<file path="config.mk">
export PLATFORM = ihp-sg13g2
export DESIGN_NAME = ascon_controller_flat
export DESIGN_NICKNAME = d
export VERILOG_FILES = /design/src/rtl/ascon_controller_if.sv /design/src/rtl/ascon_controller.sv /design/src/flat_wrapper.sv
export SDC_FILE = /design/constraint.sdc
export NUM_CORES = 1
export LEC_CHECK = 0
export ABC_AREA = 1
export ABC_CLOCK_PERIOD_IN_PS = 1500
export BUFFER_PORTS_ARGS = -buffer_cell sg13g2_buf_4
export CORE_UTILIZATION = 47
export DETAILED_ROUTE_END_ITERATION = 12
export PLACE_DENSITY = 0.78
export SLEW_MARGIN = 20
export SYNTH_ARGS = -nofsm -noshare
export SYNTH_HDL_FRONTEND = slang
export SYNTH_SLANG_ARGS = --single-unit
</file>
<file path="constraint.sdc">
create_clock -name clock -period 1.5 [get_ports clock]
set_input_delay 0.075 -clock clock [delete_from_list [all_inputs] [get_ports clock]]
set_output_delay 0.075 -clock clock [all_outputs]
set_load 0.02 [all_outputs]
</file>
<file path="src/rtl/ascon_controller_if.sv">
// rtl/ascon_controller_if.sv - block handshake and datapath control bundle for ascon_controller
// Optional feature macro: ASCON_CTRL_ABORT_EN (adds i_abort)
interface ascon_controller_if #(
  parameter int BLK_W = 4
);
  logic             i_start;
  logic [BLK_W-1:0] i_ad_blocks;
  logic [BLK_W-1:0] i_pt_blocks;
  logic             i_block_valid;
`ifdef ASCON_CTRL_ABORT_EN
  logic             i_abort;
`endif
  logic             o_block_req;
  logic             o_block_is_pt;
  logic             o_sys_enable;
  logic             o_mux_select;
  logic             o_enable_xor_key_begin;
  logic             o_enable_xor_data_begin;
  logic             o_enable_xor_key_end;
  logic             o_enable_xor_lsb_end;
  logic             o_enable_state_reg;
  logic             o_enable_cipher_reg;
  logic             o_enable_tag_reg;
  logic [3:0]       o_round;
  logic             o_cipher_valid;
  logic             o_done;
  logic             o_busy;

  modport master (
    output i_start, i_ad_blocks, i_pt_blocks, i_block_valid,
`ifdef ASCON_CTRL_ABORT_EN
    output i_abort,
`endif
    input  o_block_req, o_block_is_pt, o_sys_enable, o_mux_select,
    input  o_enable_xor_key_begin, o_enable_xor_data_begin,
    input  o_enable_xor_key_end, o_enable_xor_lsb_end,
    input  o_enable_state_reg, o_enable_cipher_reg, o_enable_tag_reg,
    input  o_round, o_cipher_valid, o_done, o_busy
  );

  modport slave (
    input  i_start, i_ad_blocks, i_pt_blocks, i_block_valid,
`ifdef ASCON_CTRL_ABORT_EN
    input  i_abort,
`endif
    output o_block_req, o_block_is_pt, o_sys_enable, o_mux_select,
    output o_enable_xor_key_begin, o_enable_xor_data_begin,
    output o_enable_xor_key_end, o_enable_xor_lsb_end,
    output o_enable_state_reg, o_enable_cipher_reg, o_enable_tag_reg,
    output o_round, o_cipher_valid, o_done, o_busy
  );
endinterface

</file>
<file path="src/rtl/ascon_controller.sv">
// rtl/ascon_controller.sv - ASCON-128 round/phase sequencer (init p12, AD p6, PT p6, final p12)
// Optional feature macro: ASCON_CTRL_ABORT_EN (i_abort soft-clears the datapath and returns to IDLE)
module ascon_controller #(
  parameter int BLK_W = 4
) (
  input logic               clock,
  input logic               reset,
  ascon_controller_if.slave bus
);

  typedef enum logic [2:0] {
    S_IDLE, S_INIT, S_AD_WAIT, S_AD_RND, S_PT_WAIT, S_PT_RND, S_FIN_RND, S_DONE
  } state_t;

  localparam logic [3:0]       R_FIRST_P6 = 4'd6;
  localparam logic [3:0]       R_LAST     = 4'd11;
  localparam logic [BLK_W-1:0] CNT_ONE    = {{(BLK_W-1){1'b0}}, 1'b1};

  state_t           state_q, state_d;
  logic [3:0]       rnd_q, rnd_d;
  logic [BLK_W-1:0] ad_cnt_q, ad_cnt_d;
  logic [BLK_W-1:0] pt_cnt_q, pt_cnt_d;
  logic             cv_q;
  logic             sys_en_q;
  logic             abort_hit;

  logic       req, is_pt, mux, xkb, xdb, xke, xle, sen, cen, ten, done;
  logic [3:0] round;

  // pt_cnt_q counts remaining PT blocks including the one being requested
  wire last_pt = (pt_cnt_q == CNT_ONE);
  wire ad_left = (ad_cnt_q != '0);

`ifdef ASCON_CTRL_ABORT_EN
  assign abort_hit = bus.i_abort && (state_q != S_IDLE);
`else
  assign abort_hit = 1'b0;
`endif

  // state, round index, block counters, cipher strobe and sys enable registers
  always_ff @(posedge clock or posedge reset) begin
    if (reset) begin
      state_q  <= S_IDLE;
      rnd_q    <= '0;
      ad_cnt_q <= '0;
      pt_cnt_q <= '0;
      cv_q     <= 1'b0;
      sys_en_q <= 1'b0;
    end else begin
      state_q  <= state_d;
      rnd_q    <= rnd_d;
      ad_cnt_q <= ad_cnt_d;
      pt_cnt_q <= pt_cnt_d;
      cv_q     <= cen;
      sys_en_q <= !abort_hit;
    end
  end

  // next-state and datapath controls; WAIT states are Mealy on i_block_valid
  always_comb begin
    state_d  = state_q;
    rnd_d    = rnd_q;
    ad_cnt_d = ad_cnt_q;
    pt_cnt_d = pt_cnt_q;
    req      = 1'b0;
    is_pt    = 1'b0;
    mux      = 1'b0;
    xkb      = 1'b0;
    xdb      = 1'b0;
    xke      = 1'b0;
    xle      = 1'b0;
    sen      = 1'b0;
    cen      = 1'b0;
    ten      = 1'b0;
    done     = 1'b0;
    round    = 4'd0;

    case (state_q)
      S_IDLE: begin
        if (bus.i_start) begin
          state_d  = S_INIT;
          rnd_d    = 4'd0;
          ad_cnt_d = bus.i_ad_blocks;
          pt_cnt_d = (bus.i_pt_blocks == '0) ? CNT_ONE : bus.i_pt_blocks;
        end
      end

      S_INIT: begin
        sen   = 1'b1;
        mux   = (rnd_q != 4'd0);
        round = rnd_q;
        if (rnd_q == R_LAST) begin
          xke     = 1'b1;
          xle     = !ad_left;
          rnd_d   = 4'd0;
          state_d = ad_left ? S_AD_WAIT : S_PT_WAIT;
        end else begin
          rnd_d = rnd_q + 4'd1;
        end
      end

      S_AD_WAIT: begin
        req   = 1'b1;
        mux   = 1'b1;
        xdb   = 1'b1;
        round = R_FIRST_P6;
        if (bus.i_block_valid) begin
          sen      = 1'b1;
          ad_cnt_d = ad_cnt_q - CNT_ONE;
          rnd_d    = R_FIRST_P6 + 4'd1;
          state_d  = S_AD_RND;
        end
      end

      S_AD_RND: begin
        sen   = 1'b1;
        mux   = 1'b1;
        round = rnd_q;
        if (rnd_q == R_LAST) begin
          // counter already decremented at handshake: zero here means last AD block
          xle     = !ad_left;
          rnd_d   = 4'd0;
          state_d = ad_left ? S_AD_WAIT : S_PT_WAIT;
        end else begin
          rnd_d = rnd_q + 4'd1;
        end
      end

      S_PT_WAIT: begin
        req   = 1'b1;
        is_pt = 1'b1;
        mux   = 1'b1;
        xdb   = 1'b1;
        round = last_pt ? 4'd0 : R_FIRST_P6;
        if (bus.i_block_valid) begin
          sen      = 1'b1;
          cen      = 1'b1;
          pt_cnt_d = pt_cnt_q - CNT_ONE;
          if (last_pt) begin
            xkb     = 1'b1;
            rnd_d   = 4'd1;
            state_d = S_FIN_RND;
          end else begin
            rnd_d   = R_FIRST_P6 + 4'd1;
            state_d = S_PT_RND;
          end
        end
      end

      S_PT_RND: begin
        sen   = 1'b1;
        mux   = 1'b1;
        round = rnd_q;
        if (rnd_q == R_LAST) begin
          rnd_d   = 4'd0;
          state_d = S_PT_WAIT;
        end else begin
          rnd_d = rnd_q + 4'd1;
        end
      end

      S_FIN_RND: begin
        sen   = 1'b1;
        mux   = 1'b1;
        round = rnd_q;
        if (rnd_q == R_LAST) begin
          xke     = 1'b1;
          ten     = 1'b1;
          rnd_d   = 4'd0;
          state_d = S_DONE;
        end else begin
          rnd_d = rnd_q + 4'd1;
        end
      end

      S_DONE: begin
        done    = 1'b1;
        state_d = S_IDLE;
      end

      default: state_d = S_IDLE;
    endcase

    // abort beats any handshake in the same cycle: nothing is written, no pulses follow
    if (abort_hit) begin
      state_d  = S_IDLE;
      rnd_d    = 4'd0;
      ad_cnt_d = '0;
      pt_cnt_d = '0;
      req      = 1'b0;
      is_pt    = 1'b0;
      mux      = 1'b0;
      xkb      = 1'b0;
      xdb      = 1'b0;
      xke      = 1'b0;
      xle      = 1'b0;
      sen      = 1'b0;
      cen      = 1'b0;
      ten      = 1'b0;
      done     = 1'b0;
      round    = 4'd0;
    end
  end

  assign bus.o_block_req             = req;
  assign bus.o_block_is_pt           = is_pt;
  assign bus.o_sys_enable            = sys_en_q;
  assign bus.o_mux_select            = mux;
  assign bus.o_enable_xor_key_begin  = xkb;
  assign bus.o_enable_xor_data_begin = xdb;
  assign bus.o_enable_xor_key_end    = xke;
  assign bus.o_enable_xor_lsb_end    = xle;
  assign bus.o_enable_state_reg      = sen;
  assign bus.o_enable_cipher_reg     = cen;
  assign bus.o_enable_tag_reg        = ten;
  assign bus.o_round                 = round;
  assign bus.o_cipher_valid          = cv_q;
  assign bus.o_done                  = done;
  assign bus.o_busy                  = (state_q != S_IDLE);

endmodule

</file>
<file path="src/flat_wrapper.sv">
// flat-port wrapper written by rule: the top's interface ports become plain ports
module ascon_controller_flat 
#(
  parameter int BLK_W = 4
)
  (clock, reset, bus_i_start, bus_i_ad_blocks, bus_i_pt_blocks, bus_i_block_valid, bus_o_block_req, bus_o_block_is_pt, bus_o_sys_enable, bus_o_mux_select, bus_o_enable_xor_key_begin, bus_o_enable_xor_data_begin, bus_o_enable_xor_key_end, bus_o_enable_xor_lsb_end, bus_o_enable_state_reg, bus_o_enable_cipher_reg, bus_o_enable_tag_reg, bus_o_round, bus_o_cipher_valid, bus_o_done, bus_o_busy);
  ascon_controller_if #(.BLK_W(BLK_W)) bus_i ();
  input logic clock;
  input logic reset;
  input wire logic [$bits(bus_i.i_start)-1:0] bus_i_start;
  input wire logic [$bits(bus_i.i_ad_blocks)-1:0] bus_i_ad_blocks;
  input wire logic [$bits(bus_i.i_pt_blocks)-1:0] bus_i_pt_blocks;
  input wire logic [$bits(bus_i.i_block_valid)-1:0] bus_i_block_valid;
  output wire logic [$bits(bus_i.o_block_req)-1:0] bus_o_block_req;
  output wire logic [$bits(bus_i.o_block_is_pt)-1:0] bus_o_block_is_pt;
  output wire logic [$bits(bus_i.o_sys_enable)-1:0] bus_o_sys_enable;
  output wire logic [$bits(bus_i.o_mux_select)-1:0] bus_o_mux_select;
  output wire logic [$bits(bus_i.o_enable_xor_key_begin)-1:0] bus_o_enable_xor_key_begin;
  output wire logic [$bits(bus_i.o_enable_xor_data_begin)-1:0] bus_o_enable_xor_data_begin;
  output wire logic [$bits(bus_i.o_enable_xor_key_end)-1:0] bus_o_enable_xor_key_end;
  output wire logic [$bits(bus_i.o_enable_xor_lsb_end)-1:0] bus_o_enable_xor_lsb_end;
  output wire logic [$bits(bus_i.o_enable_state_reg)-1:0] bus_o_enable_state_reg;
  output wire logic [$bits(bus_i.o_enable_cipher_reg)-1:0] bus_o_enable_cipher_reg;
  output wire logic [$bits(bus_i.o_enable_tag_reg)-1:0] bus_o_enable_tag_reg;
  output wire logic [$bits(bus_i.o_round)-1:0] bus_o_round;
  output wire logic [$bits(bus_i.o_cipher_valid)-1:0] bus_o_cipher_valid;
  output wire logic [$bits(bus_i.o_done)-1:0] bus_o_done;
  output wire logic [$bits(bus_i.o_busy)-1:0] bus_o_busy;
  assign bus_i.i_start = bus_i_start;
  assign bus_i.i_ad_blocks = bus_i_ad_blocks;
  assign bus_i.i_pt_blocks = bus_i_pt_blocks;
  assign bus_i.i_block_valid = bus_i_block_valid;
  assign bus_o_block_req = bus_i.o_block_req;
  assign bus_o_block_is_pt = bus_i.o_block_is_pt;
  assign bus_o_sys_enable = bus_i.o_sys_enable;
  assign bus_o_mux_select = bus_i.o_mux_select;
  assign bus_o_enable_xor_key_begin = bus_i.o_enable_xor_key_begin;
  assign bus_o_enable_xor_data_begin = bus_i.o_enable_xor_data_begin;
  assign bus_o_enable_xor_key_end = bus_i.o_enable_xor_key_end;
  assign bus_o_enable_xor_lsb_end = bus_i.o_enable_xor_lsb_end;
  assign bus_o_enable_state_reg = bus_i.o_enable_state_reg;
  assign bus_o_enable_cipher_reg = bus_i.o_enable_cipher_reg;
  assign bus_o_enable_tag_reg = bus_i.o_enable_tag_reg;
  assign bus_o_round = bus_i.o_round;
  assign bus_o_cipher_valid = bus_i.o_cipher_valid;
  assign bus_o_done = bus_i.o_done;
  assign bus_o_busy = bus_i.o_busy;
  ascon_controller #(.BLK_W(BLK_W)) u_core (.clock(clock), .reset(reset), .bus(bus_i));
endmodule
</file>
# Word-level counts from Yosys, hierarchy flattened
# Cells that the tools add are included.
# word_totals
inputBits	12
register_bits	17
# op_classes
mux	39
n_reduce_logical	18
eq_ne	15
n_addsub	3
# ops
op	count
2-to-1 mux 4 bit	9
2-to-1 mux 3 bit	9
one-hot mux 3 bit (7 select lines)	1
one-hot mux 4 bit (2 select lines)	2
one-hot mux 4 bit (4 select lines)	1
2-to-1 mux 1 bit	13
equality test 3 bit, second input constant	4
one-hot mux 4 bit (3 select lines)	1
nonzero test 4 bit	3
subtractor 4 x 1 -> 4 bit, second input constant	2
equality test 3 x 2 -> 1 bit, second input constant	2
inequality test 2 x 1 -> 1 bit, second input constant	3
inequality test 2 bit, second input constant	3
AND reduction 3 bit	2
AND reduction 6 bit	1
OR reduction 2 bit	3
OR reduction 5 bit	1
adder 4 x 1 -> 4 bit, second input constant	1
equality test 4 x 1 -> 1 bit, second input constant	1
equality test 4 bit, second input constant	1
zero test 4 bit	1
one-hot mux 1 bit (2 select lines)	2
AND reduction 4 bit	1
nonzero test 2 bit	2
other kinds (6)	6

# Logic depth before layout (Yosys ltp)
# Gate-level depths: netlist (run 1).
# logic_depth
ltp_word	4
depth_mapped	9
ltp_nobuf	9

# Worst setup path after synthesis (run 1)
# No wires, ideal clock.
# synth_path
path_kind	register -> register
startpoint	register u_core.state_q[2]
endpoint	register u_core.rnd_q[3]
setup_time_ns	0.117
t_arrival_ns	1.008
setup_slack_ns	0.375
path_stages_with_launch	9
n_path_buf	0
path_cell_list	dfrbpq_1 > inv_1 > nand2_2 > nand2_1 > a21oi_2 > nand2_1 > inv_1 > nand2_1 > nand2_1
# synth_between
elab_chain_len	4
# synth_rtl
element	line	source
from (decl)	ascon_controller.sv:19	state_t state_q, state_d;
from (signal assigned)	ascon_controller.sv:50	state_q <= state_d;
equality test 3 x 1 -> 1 bit (tied with other cells)	ascon_controller.sv:78	case (state_q)
OR reduction 4 bit (no source line)	n/a	
nonzero test 4 bit (no source line)	n/a	
AND reduction 4 bit (no source line)	n/a	
to (signal assigned)	ascon_controller.sv:51	rnd_q <= rnd_d;
to (decl)	ascon_controller.sv:20	logic [3:0] rnd_q, rnd_d;
# Parallel ways exist; a longest one is shown, timed or not.
# A chain may end at the register's enable or synchronous reset.

# Worst setup path after layout (run 1)
# layout_path
startpoint	register u_core.state_q[2]
endpoint	output bus_o_round[1]
# layout_between
elab_chain_len	3
# layout_rtl
element	line	source
equality test 3 x 1 -> 1 bit (tied with other cells)	ascon_controller.sv:78	
OR reduction 4 bit (no source line)	n/a	
one-hot mux 4 bit (3 select lines) *	ascon_controller.sv:78	
to (decl)	flat_wrapper.sv:25	output wire logic [$bits(bus_i.o_round)-1:0] bus_o_round;
# Every way passes the cells marked *; elsewhere a longest branch is shown, timed or not.

==> results.json, run 1 <==
{
  "ios": 30,
  "drv_fanout": 0,
  "timing_hold_violations_final": 0,
  "die_h_um": 99.8,
  "min_to": "u_core.ad_cnt_q[0]",
  "leakagePower_nw": 102,
  "dieWidth_um": 99.8,
  "nets": 216,
  "maxCapViolations": 0,
  "antennaDiodeCount": 0,
  "postSynthAreaPerCell_sq_um": 12.1,
  "grt_first_pass_wirelength_mm": 6.79,
  "setup_viol": 0,
  "synth_top_area_share_pct": 42.2,
  "hold_start": "bus_i_ad_blocks[0]",
  "first_global_vias": 1095,
  "layout-drive-gt1-share_pct": 19.5,
  "rsz0062_at_grt": "false",
  "slew_violations": 0,
  "reg2reg_depth": 7,
  "worstReg2RegEnd": "u_core.ad_cnt_q[2]",
  "ys_ff_latch": 17,
  "port-buffer-count": 29,
  "grt_overflow_total": 0,
  "ant_nets": 0,
  "post-route-period-util_pct": 89.3,
  "wirelength_mm": 4.25,
  "postLayoutCoreUtil_pct": 64.3,
  "cts_num_sinks": 17,
  "synthCells": 163,
  "grt_antenna_before_repair": 0,
  "tightest_slew_ps": 271,
  "yosysUniqueCellTypes": 19,
  "syn_nets": 175,
  "cts_tree": "done",
  "ys_top_cells_by_count": "47 x nand2_1, 22 x nor2_1, 21 x inv_1",
  "vias": 1199,
  "min_period_ps": 1340,
  "grt_max_degree": 9,
  "root_buffer": "buf_2",
  "ys.flop_type": "dfrbpq_1",
  "fin_setup_tns_ps": 0,
  "holdPathStages": 3,
  "fp.dieArea_sq_um": 9970,
  "remaining_drc_errors": 0,
  "place_congestion": 0.499,
  "rows": 16,
  "power.density_cell_area_nw_per_um2": 958,
  "cts_max_level": 2,
  "required_ps": 1420,
  "n_tap_cell": 0,
  "area.growth.synth_to_final_pct": 26.5,
  "first_pass_iters": 4,
  "yosysSeqAreaShare_pct": 42.2,
  "coreArea_sq_um": 3890,
  "path_clk_slew_ps": 60,
  "ir_worst_vdd_mv": 9.25,
  "skew_ps": 5.99,
  "path_class": "flop to output port",
  "start_util_pct": 50.8,
  "synth_area_leader_cell": "dfrbpq_1",
  "critPathMaxFanout": 8,
  "drt_iter0_drc": 176,
  "clockBufferDepth": 2,
  "clk_latency_ps": 200,
  "dp_hpwl_mm": 3.44,
  "min-delay-path-class": "input port to flop",
  "synth_area_sq_um": 1980,
  "wire_per_inst_um": 20.7,
  "yosysWarnings": 1,
  "worst-r2r-setup-slack_ps": 210,
  "grtUsageTotal_pct": 6.43,
  "reg2reg_from": "u_core.state_q[1]",
  "worstPathArrival_ps": 1270,
  "status": "finished, final reports clean",
  "max-slew-margin-rel_pct": 89.2,
  "yosysMostFrequentCell": "nand2_1",
  "setup.worst_path.start_class": "flop",
  "viasPerCell": 5.85,
  "end_kind": "output port",
  "max_freq_mhz": 746,
  "synth.area.top_cells": "dfrbpq_1 42%, nand2_1 17%, nor2_1 8.1%, o21ai_1 7.8%, inv_1 5.8%",
  "cts_made_buffers": 5
}
==> stage by stage <==
step                      hold WS (ps)  instances  cell area [sq um]  total power, mW  worst slack (ps)
after floorplan                    215        163               1980             1.76               375
after global placement             285        195               2420             2.17               325
after detailed placement           292        195               2420             2.20               225
after CTS                         80.4        203               2480             2.38              97.9
after global routing              69.9        205               2500             2.58              5.32
final                             81.0        205               2500             2.39               160
==> report_power, final <==
part	internal (mW)	switching, mW
sequential	0.897	0.122
combinational	0.474	0.722
clock	0.0720	0.106
==> final cells by class <==
class,instances,area (sq um)
clock buffer,5,45.4
clock inverter,3,16.3
fill,206,1390
inverter,22,122
multi-input combinational,122,1010
sequential,17,833
tie,1,7.26
timing repair buffer,35,464
==> metal layers <==
layer   global-route usage [%]  vias up  share of wire [%]  wire length (um)
Metal5                       0        -               0.14                 6
Metal1                       -      616                  -                 -
Metal2                    17.3      516                 55              2360
Metal4                       0        2                6.3               266
Metal3                    9.39       65                 38              1620
==> worst max-delay path, cell delays in order, from the launching register on <==
cell and delay [ps]:
dfrbpq_1 270, inv_1 140, nand2_2 60, buf_1 160
inv_1 140, a21oi_2 130, o21ai_1 70, buf_4 90
==> flip-flops by register name (all words and copies together) (netlist names) <==
name                       count
u_core.ad_cnt_q                4
u_core.bus.o_cipher_valid      1
u_core.bus.o_sys_enable        1
u_core.pt_cnt_q                4
u_core.rnd_q                   4
u_core.state_q                 3
==> placed cells by master (no fill, tap or decap), types with 3 or more instances in the layout <==
master	Yosys	layout
a21oi_1	9	8
a22oi_1	3	3
buf_1	1	6
buf_2	0	5
buf_4	0	29
dfrbpq_1	17	17
inv_1	21	24
nand2_1	47	47
nand3_1	9	9
nor2_1	22	22
nor2b_1	3	3
nor3_1	3	3
o21ai_1	17	17
==> worst max-delay path by stage <==
| stage | startpoint | endpoint | cells after the start | slack, ps |
|---|---|---|---|---|
| after floorplan | u_core.state_q[2] | u_core.rnd_q[3] | 8 | 380 |
| after global placement | u_core.state_q[2] | u_core.rnd_q[1] | 8 | 330 |
| after detailed placement | u_core.state_q[1] | u_core.ad_cnt_q[2] | 7 | 220 |
| after CTS | u_core.state_q[2] | bus_o_round[1] | 7 | 100 |
| after global routing | u_core.state_q[1] | u_core.ad_cnt_q[2] | 7 | 5 |
| final | u_core.state_q[2] | bus_o_round[1] | 7 | 160 |
==> repair_timing <==
item                                   4_1_cts  5_1_grt
setup buffers                                0        2
setup endpoints to repair                    0        2
endpoints found under the hold margin        0        0
gates resized for setup                      0        1
hold buffers                                 0        0
==> cell families after synthesis <==
| kind of cell | Yosys count | synth area share (%) |
|---|---|---|
| and+or+nand+nor | 92 | 36.6 |
| AOI/OAI and AO/OA | 30 | 14.3 |
| buffers and inverters | 23 | 6.52 |
| DFF | 17 | 42.2 |
| other | 1 | 0.367 |
Power figures use the tool's default switching activity.
==> run 2, diff against run 1 <==
--- a/config.mk
+++ b/config.mk
@@ -9,6 +9,7 @@
 export ABC_CLOCK_PERIOD_IN_PS = 1500
 export BUFFER_PORTS_ARGS = -buffer_cell sg13g2_buf_4
 export CORE_UTILIZATION = 47
+export CTS_BUF_LIST = sg13g2_buf_8
 export DETAILED_ROUTE_END_ITERATION = 12
 export PLACE_DENSITY = 0.78
 export SLEW_MARGIN = 20
==> run 2 against run 1 <==
Effect of this change: first-iteration DRC count fell by 19%; routed wire length is 2.7% lower; die area unchanged; clock power increased by 110%; total power grew 7.7%; via count down 2.9%; cell count shrank 0.98%; final area is 2.1% higher; setup slack got worse by 6.1 ps; register-to-register slack got worse by 30 ps; clock skew down 4.6 ps; critical path type unchanged.
==> results.json, run 2 (same netlist as run 1, synthesis figures left out) <==
{
  "status": "finished, final reports clean",
  "cts_resized": 0,
  "area.growth.synth_to_final_pct": 29.2,
  "cp_slowest_cell": "dfrbpq_1",
  "tightest_slew_ps": 293,
  "largestRegisters": "u_core.ad_cnt_q: 4 flops, u_core.pt_cnt_q: 4 flops, u_core.rnd_q: 4 flops",
  "dp_hpwl_mm": 3.44,
  "place_area_sq_um": 2420,
  "worstPathArrival_ps": 1270,
  "reg2reg_from": "u_core.state_q[1]",
  "postLayoutCoreUtil_pct": 65.6,
  "wirelength_mm": 4.14,
  "remaining_drc_errors": 0,
  "grt_max_degree": 9,
  "layout_commonest_cell": "nand2_1",
  "n_tap_cell": 0,
  "vias": 1164,
  "worstReg2RegEnd": "u_core.ad_cnt_q[2]",
  "slew_violations": 0,
  "maxCapViolations": 0,
  "wl_metal3_mm": 1.60,
  "grt_antenna_before_repair": 0,
  "ios": 30,
  "timing_hold_violations_final": 0,
  "reg2reg_depth": 7,
  "dieWidth_um": 99.8,
  "place_congestion": 0.499,
  "first_global_vias": 1101,
  "setup.worst_path.start_class": "flop",
  "crit_buf_inv": 4,
  "hold_start": "bus_i_ad_blocks[0]",
  "rows": 16,
  "max_freq_mhz": 743,
  "leakagePower_nw": 102,
  "cts_made_buffers": 5,
  "cts_setup_buffers": 0,
  "worst_hold_slack_ps": 147,
  "worst-r2r-setup-slack_ps": 180,
  "max-slew-margin-rel_pct": 88.3,
  "coreArea_sq_um": 3890,
  "skew_ps": 1.37,
  "min_to": "u_core.ad_cnt_q[0]",
  "clk_latency_ps": 140,
  "crit_chain": "inv_1 > nand2_2 > buf_1 > inv_1 > a21oi_1 > o21ai_1 > buf_4",
  "antennaDiodeCount": 0,
  "fp.dieArea_sq_um": 9970,
  "ir_worst_vdd_mv": 9.41,
  "drt_iter0_drc": 143,
  "post-route-period-util_pct": 89.8,
  "wl_metal2_mm": 2.35,
  "cts_tree": "done",
  "ant_nets": 0,
  "drv_fanout": 0,
  "stdcell_area_sq_um": 2550,
  "path_clk_slew_ps": 30,
  "cpMostUsedCell": "inv_1",
  "grt_overflow_total": 0,
  "min_period_ps": 1350,
  "clockBufferDepth": 2,
  "setup_viol": 0,
  "max_stage_delay_ps": 260,
  "cts_hold_buf": 0,
  "holdPathStages": 3,
  "grt_first_pass_wirelength_mm": 6.81,
  "wl_metal4_um": 180,
  "path_delay_family": "buffers and inverters",
  "grtUsageTotal_pct": 6.39,
  "n_fill_cell": 197,
  "start_util_pct": 50.8,
  "wire_per_inst_um": 20.4,
  "layout-drive-gt1-share_pct": 19.2,
  "rsz0062_at_grt": "false",
  "root_buffer": "buf_8",
  "cts_num_sinks": 17,
  "die_h_um": 99.8,
  "critPathMaxFanout": 8,
  "required_ps": 1420,
  "port-buffer-count": 29,
  "fin_setup_tns_ps": 0,
  "path_class": "flop to output port",
  "cts_max_level": 2,
  "nets": 214,
  "first_pass_iters": 4,
  "end_kind": "output port",
  "viasPerCell": 5.73,
  "mostFrequentLayoutCells": "47 x nand2_1, 29 x buf_4, 24 x inv_1",
  "power.density_cell_area_nw_per_um2": 1010,
  "min-delay-path-class": "input port to flop"
}
[run 2: changes by cell type in the layout (fill, tap and decap cells not counted), sizes merged]
cell | previous run | this run
buf | 40 | 38
[run 2: how the worst max path moves through the flow]
stage / cells past startpoint / to / slack (ps) / startpoint
2_1_floorplan: 8 / u_core.rnd_q[3] / 380 / u_core.state_q[2]
3_3_place_gp: 8 / u_core.rnd_q[1] / 330 / u_core.state_q[2]
3_5_place_dp: 7 / u_core.ad_cnt_q[2] / 220 / u_core.state_q[1]
4_1_cts: 7 / bus_o_round[1] / 170 / u_core.state_q[2]
5_1_grt: 7 / u_core.ad_cnt_q[2] / 20 / u_core.state_q[1]
6_report: 7 / bus_o_round[1] / 150 / u_core.state_q[2]
[run 2: per-stage QoR]
step | cells | setup slack [ps] | power [mW]
after floorplan | 163 | 375 | 1.76
after CTS | 203 | 174 | 2.59
after global routing | 203 | 19.6 | 2.76
after detailed placement | 195 | 225 | 2.20
final | 203 | 154 | 2.58
after global placement | 195 | 325 | 2.17
[run 2: where the power goes]
part           switching (mW)  internal [mW]  total, mW
combinational           0.711          0.464       1.18
sequential              0.122          0.902       1.02
clock                   0.128          0.251      0.379
[run 2: final cells by class]
class	count	area [sq um]	area share (%)
tie	1	7.26	0.284
clock inverter	3	16.3	0.640
multi-input combinational	122	1010	39.4
clock buffer	5	118	4.62
sequential	17	833	32.6
timing repair buffer	33	450	17.6
inverter	22	122	4.76
[run 2: layer usage]
metal	vias to the layer above	global-route usage, %	share of wire [%]
Metal5	-	0	0.14
Metal1	614	-	-
Metal3	57	9.31	39
Metal4	2	0	4.3
Metal2	491	17.3	57
[run 2: worst reg2reg max path: stages, from the launching register on]
cell and delay (ps):
dfrbpq_1 220, inv_1 70, nor2_1 130, nand2_2 70, buf_1 150, o21ai_1 290, o21ai_1 140, o21ai_1 120
==> run 3, diff against run 2 <==
--- a/config.mk
+++ b/config.mk
@@ -8,10 +8,12 @@
 export ABC_AREA = 1
 export ABC_CLOCK_PERIOD_IN_PS = 1500
 export BUFFER_PORTS_ARGS = -buffer_cell sg13g2_buf_4
-export CORE_UTILIZATION = 47
+export CELL_PAD_IN_SITES_DETAIL_PLACEMENT = 0
+export CELL_PAD_IN_SITES_GLOBAL_PLACEMENT = 1
+export CORE_UTILIZATION = 41
 export CTS_BUF_LIST = sg13g2_buf_8
 export DETAILED_ROUTE_END_ITERATION = 12
-export PLACE_DENSITY = 0.78
+export PLACE_DENSITY = 0.89
 export SLEW_MARGIN = 20
 export SYNTH_ARGS = -nofsm -noshare
 export SYNTH_HDL_FRONTEND = slang
==> run 3 against run 2 <==
Effect of this change: flip-flop and latch count unchanged; critical path depth decreased by 1; via count is 0.34% lower; cell count increased by 1.5%; setup slack worse by 0.54 ps; combinational power about the same; total power up 1.4%; die area is 9.4% higher; highest routed layer is now Metal4.
==> results.json, run 3 (same netlist as run 1, synthesis figures left out) <==
{
  "place_congestion": 0.483,
  "ir_worst_vdd_mv": 7.34,
  "slew_violations": 0,
  "grt_first_pass_wirelength_mm": 7.25,
  "max-slew-margin-rel_pct": 88.6,
  "wirelength_mm": 4.29,
  "layout-drive-gt1-share_pct": 19.4,
  "clock_power_share_pct": 14.8,
  "root_buffer": "buf_8",
  "skew_ps": 3.59,
  "first_pass_iters": 4,
  "dp_slack_ps": 190,
  "cts_made_buffers": 5,
  "setup_viol": 0,
  "status": "finished, final reports clean",
  "leakagePower_nw": 129,
  "grt_antenna_before_repair": 0,
  "timing_hold_violations_final": 0,
  "n_fill_cell": 269,
  "start_util_pct": 44.5,
  "coreArea_sq_um": 4440,
  "switching_share_pct": 37.6,
  "path_class": "flop to flop",
  "cts_max_level": 2,
  "cts_num_sinks": 17,
  "path_clk_slew_ps": 30,
  "ios": 30,
  "drt_iter0_drc": 60,
  "grtUsageTotal_pct": 5.97,
  "dieWidth_um": 104,
  "cts_resized": 0,
  "end_kind": "flop",
  "p_seq_share_pct": 39.1,
  "area.growth.synth_to_final_pct": 30.4,
  "p_switching_uw": 983,
  "dp_hpwl_mm": 3.38,
  "vias": 1160,
  "port-buffer-count": 29,
  "setup.worst_path.start_class": "flop",
  "max_freq_mhz": 742,
  "remaining_drc_errors": 0,
  "fin_setup_tns_ps": 0,
  "die_h_um": 104,
  "wire_per_inst_um": 20.8,
  "layout_commonest_cell": "nand2_1",
  "clk_latency_ps": 140,
  "intPower_mw": 1.63,
  "power.density_cell_area_nw_per_um2": 1010,
  "min_period_ps": 1350,
  "cts_tree": "done",
  "clockBufferDepth": 2,
  "largestRegisters": "u_core.ad_cnt_q: 4 flops, u_core.pt_cnt_q: 4 flops, u_core.rnd_q: 4 flops",
  "rows": 17,
  "grt_max_degree": 9,
  "antennaDiodeCount": 0,
  "required_ps": 1510,
  "worstPathArrival_ps": 1350,
  "setup_ws_ps": 153,
  "tightest_slew_ps": 286,
  "first_global_vias": 1256,
  "total_power_mw": 2.61,
  "grt_overflow_total": 0,
  "nets": 217,
  "combPwrFrac_pct": 46.1,
  "maxCapViolations": 0,
  "rsz0062_at_grt": "false",
  "n_tap_cell": 0,
  "post-route-period-util_pct": 89.8,
  "viasPerCell": 5.63,
  "fp.dieArea_sq_um": 10900,
  "mostFrequentLayoutCells": "47 x nand2_1, 29 x buf_4, 24 x inv_1",
  "drv_fanout": 0,
  "min-delay-path-class": "input port to asynchronous set/reset pin",
  "critPathMaxFanout": 8,
  "ant_nets": 0
}
run 3: cell count changes in the layout (fill, tap and decap cells not counted):
| cell | before | now |
|---|---|---|
| buf_1 | 4 | 6 |
| buf_2 | 0 | 1 |
run 3: worst paths after layout:
check | startpoint | end | slack [ps] | cells after the start
min | reset | u_core.ad_cnt_q[1] | 150 | 2
max in group asynchronous | reset | u_core.state_q[0] | 1030 | 3
max | u_core.state_q[0] | u_core.pt_cnt_q[2] | 150 | 6
min reg2reg | u_core.ad_cnt_q[3] | u_core.ad_cnt_q[3] | 300 | 2
max reg2reg | u_core.state_q[0] | u_core.pt_cnt_q[2] | 150 | 6
min in group clock | bus_i_ad_blocks[0] | u_core.ad_cnt_q[0] | 150 | 3
run 3: final cells by class:
cell class | count | area (sq um) | area share, %
Inverter | 22 | 122 | 4.72
Sequential cell | 17 | 833 | 32.3
Clock buffer | 5 | 118 | 4.58
Multi-Input combinational cell | 122 | 1010 | 39.1
Tie cell | 1 | 7.26 | 0.282
Clock inverter | 3 | 16.3 | 0.634
Timing Repair Buffer | 36 | 474 | 18.4
run 3: power by group through the flow:
stage | combinational (mW) | clock [mW] | sequential (mW)
floorplan | 0.761 | 0 | 0.994
global placement | 1.17 | 0 | 1.02
detailed placement | 1.18 | 0 | 1.02
CTS | 1.20 | 0.396 | 1.02
global route | 1.34 | 0.418 | 1.04
finish | 1.21 | 0.388 | 1.02
run 3: layer usage:
metal	track usage, %	vias to the layer above	wire length (um)	part of all wire, %
Metal1	-	618	-	-
Metal2	14.2	533	2220	52
Metal3	10.1	9	2020	47
Metal4	0	0	52	1.2
Metal5	0	-	0	0
run 3: timing repair:
item	CTS	global route
setup buffers	0	2
endpoints found under the setup margin	0	1
hold buffers	0	0
run 3: metrics by stage:
stage          instance area (sq um)  hold WS [ps]  util, %  cells
6_report                        2580           150     58.0    206
5_1_grt                         2580           159     58.0    206
4_1_cts                         2560           150     57.6    204
3_5_place_dp                    2430           293     54.6    196
3_3_place_gp                    2430           286     54.6    196
2_1_floorplan                   1980           215        -    163
run 3: worst max-delay path: stages, from the launching register on:
cell and delay [ps]:
dfrbpq_1 230, nor2_2 180, nand2_2 90, buf_1 160
o21ai_1 280, o21ai_1 140, o21ai_1 120
